**src/rtl/find_peak.sv**
```systemverilog
// Streaming peak finder: reduces a window of WIN_LEN valid-qualified unsigned
// samples to its maximum and the earliest index at which that maximum occurred.
module find_peak #(
  parameter int unsigned WIDTH   = 16,
  parameter int unsigned WIN_LEN = 64,
  parameter int unsigned IDX_W   = 6
) (
  input  logic             clk,
  input  logic             reset,
  input  logic             start,
  input  logic [WIDTH-1:0] din,
  input  logic             din_valid,
  output logic             busy,
  output logic [WIDTH-1:0] peak,
  output logic [IDX_W-1:0] peak_idx,
  output logic             peak_valid,
  output logic             overrun
);

  typedef enum logic {
    IDLE = 1'b0,
    ACQ  = 1'b1
  } state_t;

  localparam logic [IDX_W-1:0] LAST_IDX = IDX_W'(WIN_LEN - 1);

  state_t           state;
  state_t           next_state;
  logic [IDX_W-1:0] cnt;
  logic [WIDTH-1:0] run_max;
  logic [IDX_W-1:0] run_idx;
  logic [WIDTH-1:0] cand_max;
  logic [IDX_W-1:0] cand_idx;
  logic             accept;
  logic             last;
  logic             busy_d;
  logic             peak_valid_d;
  logic             overrun_d;

  assign accept = (state == ACQ) && din_valid;
  assign last   = (cnt == LAST_IDX);

  always_ff @(posedge clk or posedge reset) begin
    if (reset) begin
      state <= IDLE;
    end else begin
      state <= next_state;
    end
  end

  always_comb begin
    next_state = state;
    unique case (state)
      IDLE:    if (start) next_state = ACQ;
      ACQ:     if (accept && last) next_state = IDLE;
      default: next_state = IDLE;
    endcase
  end

  always_comb begin
    busy_d       = (next_state == ACQ);
    peak_valid_d = accept && last;
    overrun_d    = (state == ACQ) && start;
  end

  // Strict greater-than keeps the earliest index on ties; index 0 always loads.
  always_comb begin
    cand_max = run_max;
    cand_idx = run_idx;
    if ((cnt == '0) || (din > run_max)) begin
      cand_max = din;
      cand_idx = cnt;
    end
  end

  always_ff @(posedge clk or posedge reset) begin
    if (reset) begin
      cnt     <= '0;
      run_max <= '0;
      run_idx <= '0;
    end else if ((state == IDLE) && start) begin
      cnt <= '0;
    end else if (accept) begin
      run_max <= cand_max;
      run_idx <= cand_idx;
      cnt     <= last ? '0 : cnt + IDX_W'(1);
    end
  end

  // The final result includes the last sample, so it is taken from the
  // candidate rather than from the running registers.
  always_ff @(posedge clk or posedge reset) begin
    if (reset) begin
      busy       <= 1'b0;
      peak       <= '0;
      peak_idx   <= '0;
      peak_valid <= 1'b0;
      overrun    <= 1'b0;
    end else begin
      busy       <= busy_d;
      peak_valid <= peak_valid_d;
      overrun    <= overrun_d;
      if (peak_valid_d) begin
        peak     <= cand_max;
        peak_idx <= cand_idx;
      end
    end
  end

endmodule

```
**config.mk**
```make
export PLATFORM = asap7
export DESIGN_NAME = find_peak
export DESIGN_NICKNAME = d
export VERILOG_FILES = /design/src/rtl/find_peak.sv
export SDC_FILE = /design/constraint.sdc
export NUM_CORES = 1
export LEC_CHECK = 0
export BUFFER_PORTS_ARGS = -buffer_cell BUFx2_ASAP7_75t_R
export CORE_UTILIZATION = 30
export CORNER = TC
export CTS_CLUSTER_SIZE = 30
export DETAILED_ROUTE_END_ITERATION = 7
export PLACE_DENSITY = 0.52
export SLEW_MARGIN = 10
export SYNTH_ARGS = -nofsm -noshare
export SYNTH_HDL_FRONTEND = slang
export SYNTH_SLANG_ARGS = --single-unit
```
**constraint.sdc**
```tcl
# times in ps, capacitances in fF
create_clock -name clk -period 460 [get_ports clk]
set_input_delay 46 -clock clk [delete_from_list [all_inputs] [get_ports clk]]
set_output_delay 46 -clock clk [all_outputs]
set_load 10 [all_outputs]
```
After elaboration in Yosys (flattened, before gate mapping)
Index checks and enable logic that the tools add are counted.
W data, S select, Z words.
{"block": "classes", "mux": 8, "n_reduce_logical": 8, "addsub": 1, "n_lt_le_gt_ge": 1, "n_eq_ne": 1, "bitwise": 2}
{"operator": "$mux W6", "count": 4}
{"operator": "$gt A16 B16 Y1", "count": 1}
{"operator": "$mux W16", "count": 1}
{"operator": "$add A6 B1 Y6 const B", "count": 1}
{"operator": "$eq A6 B6 Y1 const B", "count": 1}
{"operator": "$logic_not A6 Y1", "count": 1}
{"operator": "$logic_and A1 B1 Y1", "count": 4}
{"operator": "$mux W1", "count": 2}
{"operator": "$not A1 Y1", "count": 2}
{"operator": "$pmux W1 S2", "count": 1}
{"operator": "$reduce_and A2 Y1", "count": 1}
{"operator": "$reduce_bool A2 Y1", "count": 1}
{"operator": "$logic_or A1 B1 Y1", "count": 1}
{"block": "word_totals", "word_cells": 29, "ff_bits": 53}

Logic depth before layout (Yosys ltp)
Gate-level depths: netlist of run 1.
{"block": "logic_depth", "word_depth": 4, "mapped_depth": 9}

Worst setup path before layout of run 1
Ideal clock, no wire load.
{"block": "synth_timing", "path_kind": "reg2reg", "start": "register, netlist name busy", "end": "register peak_idx[0]", "stages_incl_launch_ff": 9, "n_path_buf": 2, "setup_ps": 23.1, "arrival_ps": 309.9, "synth_period_minus_slack_ps": 333.0, "t_required_ps": 436.9, "slack_ps": 127.0, "path_cell_list": "DFFASRHQNx1 > INVx3 > NAND2x2 > OR5x1 > OR3x1 > BUFx3 > BUFx2 > NOR2x1 > AO221x1"}
{"element": "end signal, assigned", "line": "105", "rtl": "peak_idx <= cand_idx;"}
{"element": "end, declared", "line": "15", "rtl": "output logic [IDX_W-1:0] peak_idx,"}

Worst setup path in the final report of run 1
{"block": "layout_timing", "start": "register run_max[11]", "end": "register run_max[14]"}
{"block": "layout_between", "elab_chain_cells": 3}
{"element": "start, declared", "line": "30", "rtl": "logic [WIDTH-1:0] run_max;"}
{"element": "start signal, assigned", "line": "84", "rtl": "run_max <= cand_max;"}
{"element": "$gt A16 B16 Y1", "line": "70", "rtl": "if ((cnt == '0) || (din > run_max)) begin"}
{"element": "$logic_or A1 B1 Y1", "line": "70"}
{"element": "$mux W16", "line": "70"}
No other way between the ends.
A chain may end at the register's enable or synchronous reset.

==> results of run 1 <==
==> final cells by class <==
class	instances	share of cell area, %
flip-flops and latches	53	39.4
inverters	49	4.29
clock inverters	2	0.315
tie cells	53	4.55
well taps	88	5.03
multi-input cells	174	37.8
repair buffers	50	7.29
clock buffers	6	1.34
==> cells in the final DEF, fill, tap and decap left out, types with 11 or more instances in the layout <==
cell,Yosys,routed
OR3x1,20,20
BUFx2,10,45
XOR2x2,11,11
AO21x1,20,20
TIEHIx1,1,53
AOI21x1,11,11
OA21x2,38,38
DFFASRHQNx1,53,53
OA22x2,16,16
INVx1,48,47
==> through the flow <==
stage               utilization, %  hold slack (ps)  power (uW)
global route                  35.6             14.5         785
floorplan                        -             51.8         666
global placement              35.0             58.3         684
detailed placement            35.0             58.6         686
CTS                           35.6             16.7         761
finish                        35.6             18.4         755
==> metal layers <==
metal / GRT usage, % / vias to the layer above / wire length (um)
M1: - / 1127 / -
M2: 13.3 / 1717 / 368
M3: 10.8 / 148 / 422
M4: 2.37 / 33 / 72
M5: 1.41 / 0 / 27
M6: 0 / 0 / 0
M7: 0 / - / 0
==> how the worst max path moves through the flow <==
stage                   to  slack, ps  cells after the start
2_1_floorplan  peak_idx[0]        127                      8
3_3_place_gp    run_idx[0]         81                      9
3_5_place_dp    run_idx[1]         72                      8
4_1_cts            peak[5]         68                      8
5_1_grt        run_max[14]         52                      8
6_report       run_max[14]         67                      8
==> flip-flops by register name, summed over array words and instances (netlist names) <==
signal,flops
run_idx,6
overrun,1
peak_idx,6
peak_valid,1
peak,16
busy,1
cnt,6
run_max,16
==> critical path, cell delays in order, from the launching register on <==
cell and delay, ps:
DFFASRHQNx1 77, XOR2x1 31, OA211x2 42, AO221x1 33, AOI211x1 23, OA211x2 49
BUFx3 55, OR3x1 31, OA21x2 21
==> power groups by stage <==
| stage | Clock (uW) | Sequential, uW | Combinational [uW] |
|---|---|---|---|
| final | 75.0 | 270 | 409 |
| after global routing | 80.8 | 275 | 429 |
| after CTS | 77.3 | 271 | 412 |
| after detailed placement | 0 | 276 | 411 |
| after global placement | 0 | 275 | 409 |
| after floorplan | 0 | 263 | 403 |
==> kinds of logic after synthesis <==
family | synth area share [%]
AOI/OAI and AO/OA | 26.4
buffers and inverters | 10.4
and+or+nand+nor | 11.7
DFF | 45.7
xor gates and xnor gates | 4.81
adders and majority gates | 0.896
other | 0.0995
==> timing repair <==
item                                   CTS  global route
endpoints found under the hold margin    1             0
gates resized for setup                  0             0
hold buffers                             1             0
==> flow_metrics.env, run 1 <==
export IMPL_status="finished, final reports clean"
export IMPL_post_route_drc_count=0
export IMPL_r2r_cells=8
export IMPL_yosysMostFrequentCell="DFFASRHQNx1"
export IMPL_dp_hpwl_um=595
export IMPL_synth_top_cell_by_area="DFFASRHQNx1"
export IMPL_fin_area_um2=51.0
export IMPL_gp_congestion=0.517
export IMPL_r2r_start="run_max[11]"
export IMPL_instances_no_fill=475
export IMPL_ys_top_cells_by_count="DFFASRHQNx1 (53), INVx1 (48), OA21x2 (38)"
export IMPL_fillers=715
export IMPL_die_h_um=14.1
export IMPL_finalHoldViolations=0
export IMPL_timing_rr_end="run_max[14]"
export IMPL_cp_required_ps=505
export IMPL_p_per_area_nw_per_um2=14800
export IMPL_r2r_slack_ps=67
export IMPL_worst_slack_ps=67.4
export IMPL_nNetsFinal=406
export IMPL_antenna_cells=0
export IMPL_finalMaxSlewViolations=0
export IMPL_clock_fmax_mhz=2550
export IMPL_yosysUniqueCellTypes=34
export IMPL_hold_depth=3
export IMPL_cts_sinks=53
export IMPL_first_pass_iters=4
export IMPL_slew_headroom_pct=21.7
export IMPL_placed_cell_area_um2=50.1
export IMPL_num_io_pins=45
export IMPL_multi_input_area_um2=19.3
export IMPL_die_w_um=14.1
export IMPL_p_int_uw=417
export IMPL_swShare_pct=44.7
export IMPL_gr_total_overflow=0
export IMPL_finalCriticalPeriod_ps=393
export IMPL_fp_row_count=44
export IMPL_wl_per_cell_um=1.88
export IMPL_worstMarginPinSlew_ps=251
export IMPL_cts_root_buf="BUFx4"
export IMPL_min_from="start"
export IMPL_worstSetupPathType="reg -> reg"
export IMPL_drive_above_1_share_pct=37.7
export IMPL_critPathMaxFanout=37
export IMPL_detail_route_iter0_violations=102
export IMPL_post_route_period_util_pct=85.3
export IMPL_synth_main_ff_cell="DFFASRHQNx1"
export IMPL_cp_arrival_ps=437
export IMPL_htreeDepth=2
export IMPL_synth_top_area_share_pct=45.7
export IMPL_power_leakage_uw=0.0344
export IMPL_core_area_um2=143
export IMPL_pwr_share_seq_pct=35.8
export IMPL_routed_wl_um=891
export IMPL_setup_tns_ps=0
export IMPL_grt_max_degree=54
export IMPL_yosysWarnings=1
export IMPL_worst_setup_path_start_kind="flop"
export IMPL_ys_async_sr_fraction_pct=100
export IMPL_pre_cts_ws_ps=71.7
export IMPL_p_switching_uw=337
export IMPL_seqCellArea_um2=20.1
export IMPL_viasPerCell=6.37
export IMPL_startpoint="run_max[11]"
export IMPL_maxCapViolCount=0
export IMPL_dr_total_vias=3025
export IMPL_finClkSkew_ps=4.13
export IMPL_grt_total_usage_pct=5.69
export IMPL_power_frac_comb_pct=54.2
export IMPL_placed_cells=466
export IMPL_clk_latency_ps=61
export IMPL_ir_drop_uv=2520
export IMPL_grt_pass1_vias=2817
export IMPL_syn_area_um2=44.0
export IMPL_antenna_left=0
export IMPL_area_delta_synth_final_pct=16.0
export IMPL_cts_buffer_depth=2
export IMPL_rsz0062_at_grt="no"
export IMPL_synth_area_leaders="DFFASRHQNx1 (46%), OA21x2 (8.8%), OA22x2 (5.3%)"
export IMPL_cts_tree="built"
export IMPL_ys_ff_latch=53
export IMPL_p_clk_share_pct=9.9
export IMPL_clk_pin_slew_ps=31
export IMPL_cts_made_buffers=5
export IMPL_holdPathEnd="overrun"
export IMPL_cp_end_kind="flop"
export IMPL_start_util_pct=30.7
export IMPL_grt_pass1_wl_mm=1.41
export IMPL_cts_setup_buffers=0
export IMPL_setup_viol=0
export IMPL_die_area_um2=199
export IMPL_synth_seq_area_share_pct=45.7
export IMPL_hold_path_class="in -> reg"
export IMPL_synth_cells=296
export IMPL_avgSynthCellArea_um2=0.149
export IMPL_portBuffers=44
(Power assumes the default switching activity.)
==> run 2, diff against run 1 <==
--- a/config.mk
+++ b/config.mk
@@ -6,11 +6,14 @@
 export NUM_CORES = 1
 export LEC_CHECK = 0
 export BUFFER_PORTS_ARGS = -buffer_cell BUFx2_ASAP7_75t_R
+export CELL_PAD_IN_SITES_DETAIL_PLACEMENT = 0
+export CELL_PAD_IN_SITES_GLOBAL_PLACEMENT = 1
 export CORE_UTILIZATION = 30
 export CORNER = TC
 export CTS_CLUSTER_SIZE = 30
 export DETAILED_ROUTE_END_ITERATION = 7
-export PLACE_DENSITY = 0.52
+export GPL_ROUTABILITY_DRIVEN = 0
+export PLACE_DENSITY = 0.6
 export SLEW_MARGIN = 10
 export SYNTH_ARGS = -nofsm -noshare
 export SYNTH_HDL_FRONTEND = slang
==> flow_metrics.env, run 2 (synthesis results as in run 1) <==
export IMPL_hold_buffers=1
export IMPL_die_w_um=14.1
export IMPL_first_pass_iters=3
export IMPL_cp_end_kind="flop"
export IMPL_grt_pass1_wl_mm=1.44
export IMPL_finalCriticalPeriod_ps=393
export IMPL_slew_headroom_pct=17.9
export IMPL_die_h_um=14.1
export IMPL_grt_total_usage_pct=5.87
export IMPL_portBuffers=44
export IMPL_p_per_area_nw_per_um2=14900
export IMPL_maxCapViolCount=0
export IMPL_nNetsFinal=406
export IMPL_worst_setup_path_start_kind="flop"
export IMPL_die_area_um2=199
export IMPL_worstMarginPinSlew_ps=263
export IMPL_min_from="start"
export IMPL_area_delta_synth_final_pct=16.2
export IMPL_wl_m4_um=76
export IMPL_clk_pin_slew_ps=30
export IMPL_cp_required_ps=504
export IMPL_fin_util_pct=35.7
export IMPL_pre_cts_ws_ps=77.3
export IMPL_finalHoldViolations=0
export IMPL_hold_depth=3
export IMPL_hold_path_class="in -> reg"
export IMPL_post_route_drc_count=0
export IMPL_fp_row_count=44
export IMPL_detail_route_iter0_violations=87
export IMPL_setup_tns_ps=0
export IMPL_r2r_cells=7
export IMPL_instances_no_fill=475
export IMPL_htreeDepth=2
export IMPL_cts_buffer_depth=2
export IMPL_start_util_pct=30.7
export IMPL_r2r_slack_ps=67
export IMPL_antenna_left=0
export IMPL_rsz0062_at_grt="no"
export IMPL_timing_rr_end="run_max[7]"
export IMPL_cts_sinks=53
export IMPL_grt_max_degree=54
export IMPL_placed_cells=466
export IMPL_dp_hpwl_um=607
export IMPL_routed_wl_um=911
export IMPL_fillers=764
export IMPL_r2r_start="run_max[15]"
export IMPL_cts_resized=0
export IMPL_power_leakage_uw=0.0346
export IMPL_core_area_um2=143
export IMPL_critPathMaxFanout=22
export IMPL_cts_tree="built"
export IMPL_status="finished, final reports clean"
export IMPL_clock_fmax_mhz=2550
export IMPL_cts_made_buffers=5
export IMPL_cts_setup_buffers=0
export IMPL_post_route_period_util_pct=85.3
export IMPL_routed_wl_m3_um=437
export IMPL_drive_above_1_share_pct=37.7
export IMPL_most_common_layout_cells="DFFASRHQNx1 (53), TIEHIx1 (53), INVx1 (47)"
export IMPL_gr_total_overflow=0
export IMPL_num_io_pins=45
export IMPL_finClkSkew_ps=3.75
export IMPL_dr_total_vias=2999
export IMPL_holdPathEnd="overrun"
export IMPL_wl_per_cell_um=1.92
export IMPL_hold_worst_slack_ps=18.6
export IMPL_cts_root_buf="BUFx4"
export IMPL_grt_pass1_vias=2817
export IMPL_cp_arrival_ps=436
export IMPL_wl_m2_um=371
export IMPL_clk_latency_ps=61
export IMPL_worstSetupPathType="reg -> reg"
export IMPL_ir_drop_uv=2420
export IMPL_top_regs="peak (16), run_max (16)"
export IMPL_worst_slack_ps=67.4
export IMPL_viasPerCell=6.31
export IMPL_finalMaxSlewViolations=0
export IMPL_antenna_cells=0
export IMPL_setup_viol=0
[run 2: worst max-delay path, cell delays in order, from the launching register on]
cell and delay (ps):
DFFASRHQNx1 74, XOR2x2 41, AND4x2 41, NAND3x1 12, AO21x1 29, OA211x2 63, NOR2x2 64, OA21x2 39
[run 2: cell type report]
class	instances	area, um^2	share of cell area, %
tap	88	2.57	5.03
sequential	53	20.1	39.3
timing repair buffer	50	3.78	7.40
multi-input combinational	174	19.3	37.7
clock inverter	2	0.146	0.286
clock buffer	6	0.714	1.40
inverter	49	2.19	4.28
tie	53	2.32	4.54
[run 2: worst max path at each step]
stage | cells past startpoint | endpoint | slack, ps | start
after global routing | 7 | run_max[7] | 52 | run_max[11]
after global placement | 8 | run_max[4] | 80 | din[15]
after CTS | 7 | run_max[7] | 73 | run_max[11]
after floorplan | 8 | peak_idx[0] | 127 | busy
after detailed placement | 7 | run_max[6] | 77 | run_max[11]
final | 7 | run_max[7] | 67 | run_max[15]
[run 2: routing by layer]
metal,GRT usage (%),vias up,share of wire (%)
M1,-,1127,-
M4,2.55,30,8.3
M6,0,0,0
M7,0,-,0
M3,11.4,131,48
M2,13.2,1711,41
M5,1.54,0,2.9
[run 2: stage by stage]
step,power [uW],instance area (um^2)
3_5_place_dp,690,50.1
6_report,760,51.1
2_1_floorplan,666,46.2
4_1_cts,765,51.1
3_3_place_gp,686,50.1
5_1_grt,790,51.1
[run 2: report_power, final]
part           switching [uW]  internal [uW]
sequential               47.5            223
combinational             245            167
clock                    46.3           30.8
==> run 3, diff against run 2 <==
==> constraint.sdc (replaced) <==
# times in ps, capacitances in fF
create_clock -name clk -period 485 [get_ports clk]
set_input_delay 48.5 -clock clk [delete_from_list [all_inputs] [get_ports clk]]
set_output_delay 48.5 -clock clk [all_outputs]
set_load 10 [all_outputs]
==> flow_metrics.env, run 3 (synthesis results as in run 1) <==
export IMPL_pre_cts_ws_ps=93.2
export IMPL_power_frac_comb_pct=54.1
export IMPL_wl_per_cell_um=1.88
export IMPL_gr_total_overflow=0
export IMPL_routed_wl_um=891
export IMPL_start_util_pct=30.7
export IMPL_dr_total_vias=2966
export IMPL_wl_m2_um=389
export IMPL_p_clk_share_pct=10.1
export IMPL_p_int_uw=397
export IMPL_clock_fmax_mhz=2520
export IMPL_cts_made_buffers=5
export IMPL_seqCellArea_um2=20.1
export IMPL_fp_row_count=44
export IMPL_detail_route_iter0_violations=72
export IMPL_critPathMaxFanout=29
export IMPL_hold_path_class="in -> reg"
export IMPL_hold_buffers=0
export IMPL_worst_setup_path_start_kind="flop"
export IMPL_die_h_um=14.1
export IMPL_r2r_start="run_max[11]"
export IMPL_viasPerCell=6.26
export IMPL_dp_hpwl_um=587
export IMPL_nNetsFinal=405
export IMPL_cts_sinks=53
export IMPL_setup_viol=0
export IMPL_grt_max_degree=54
export IMPL_r2r_slack_ps=88
export IMPL_antenna_cells=0
export IMPL_worst_slack_ps=88.4
export IMPL_finalHoldViolations=0
export IMPL_ir_drop_uv=2080
export IMPL_cts_setup_buffers=0
export IMPL_cts_root_buf="BUFx4"
export IMPL_die_area_um2=199
export IMPL_setup_tns_ps=0
export IMPL_r2r_cells=8
export IMPL_worstSetupPathType="reg -> reg"
export IMPL_finClkSkew_ps=4.04
export IMPL_post_route_period_util_pct=81.8
export IMPL_routed_wl_m3_um=423
export IMPL_num_io_pins=45
export IMPL_finalCriticalPeriod_ps=397
export IMPL_hold_depth=2
export IMPL_rsz0062_at_grt="no"
export IMPL_p_switching_uw=319
export IMPL_fillers=736
export IMPL_status="finished, final reports clean"
export IMPL_htreeDepth=2
export IMPL_grt_pass1_wl_mm=1.44
export IMPL_core_area_um2=143
export IMPL_maxCapViolCount=0
export IMPL_placed_cells=466
export IMPL_clk_pin_slew_ps=31
export IMPL_clk_latency_ps=61
export IMPL_holdPathEnd="overrun"
export IMPL_grt_total_usage_pct=5.76
export IMPL_swShare_pct=44.6
export IMPL_cts_resized=0
export IMPL_routed_top_layer="M5"
export IMPL_area_delta_synth_final_pct=15.9
export IMPL_cp_arrival_ps=442
export IMPL_first_pass_iters=3
export IMPL_pwr_share_seq_pct=35.7
export IMPL_cts_tree="built"
export IMPL_timing_rr_end="peak[14]"
export IMPL_portBuffers=44
export IMPL_grt_pass1_vias=2889
export IMPL_instances_no_fill=474
export IMPL_multi_input_area_um2=19.3
export IMPL_antenna_left=0
export IMPL_min_from="start"
export IMPL_die_w_um=14.1
export IMPL_cts_buffer_depth=2
export IMPL_worstMarginPinSlew_ps=248
export IMPL_wl_m4_um=55
export IMPL_drive_above_1_share_pct=37.6
export IMPL_cp_end_kind="flop"
export IMPL_slew_headroom_pct=22.4
export IMPL_p_per_area_nw_per_um2=14100
export IMPL_most_common_layout_cells="DFFASRHQNx1 (53), TIEHIx1 (53), INVx1 (47)"
export IMPL_post_route_drc_count=0
export IMPL_finalMaxSlewViolations=0
export IMPL_cp_required_ps=530
export IMPL_power_leakage_uw=0.0344
export IMPL_top_regs="peak (16), run_max (16)"
run 3: layer usage:
layer	GRT usage (%)	vias to the layer above
M2	13.5	1701
M6	0	0
M7	0	-
M4	2.10	27
M1	-	1125
M3	11.1	113
M5	1.39	0
run 3: how the worst max path moves through the flow:
stage | start | to | slack [ps] | cells past startpoint
after floorplan | busy | peak_idx[0] | 152 | 8
after global placement | run_max[11] | peak[14] | 99 | 8
after detailed placement | run_max[11] | peak[14] | 93 | 8
after CTS | run_max[11] | peak[14] | 90 | 8
after global routing | run_max[11] | peak[14] | 73 | 8
final | run_max[11] | peak[14] | 88 | 8
run 3: worst max-delay path, stage by stage (launching register included):
cell	delay, ps
DFFASRHQNx1	77
XOR2x1	31
OA211x2	41
AO221x1	32
AOI211x1	24
OA211x2	60
BUFx3	55
AO21x1	30
OA22x2	22
run 3: area by class of cell:
| cell class | count | area share (%) |
|---|---|---|
| clock buffer | 6 | 1.40 |
| tap | 88 | 5.04 |
| tie | 53 | 4.55 |
| sequential | 53 | 39.5 |
| clock inverter | 2 | 0.286 |
| inverter | 49 | 4.29 |
| timing repair buffer | 49 | 7.16 |
| multi-input combinational | 174 | 37.8 |
run 3: metrics by stage:
| step | hold slack [ps] | instance area [um^2] | total power [uW] | util, % |
|---|---|---|---|---|
| 6_report | 4.23 | 50.9 | 717 | 35.6 |
| 5_1_grt | 1.41 | 50.9 | 747 | 35.6 |
| 4_1_cts | 2.12 | 50.9 | 723 | 35.6 |
| 3_5_place_dp | 58.6 | 50.1 | 651 | 35.0 |
| 3_3_place_gp | 58.3 | 50.1 | 649 | 35.0 |
| 2_1_floorplan | 54.3 | 46.2 | 632 | - |
run 3: power by group through the flow:
stage	registers, uW	logic (uW)	clock network (uW)
2_1_floorplan	250	382	0
3_3_place_gp	261	388	0
3_5_place_dp	261	390	0
4_1_cts	257	391	75.0
5_1_grt	261	407	79.1
6_report	256	388	72.6
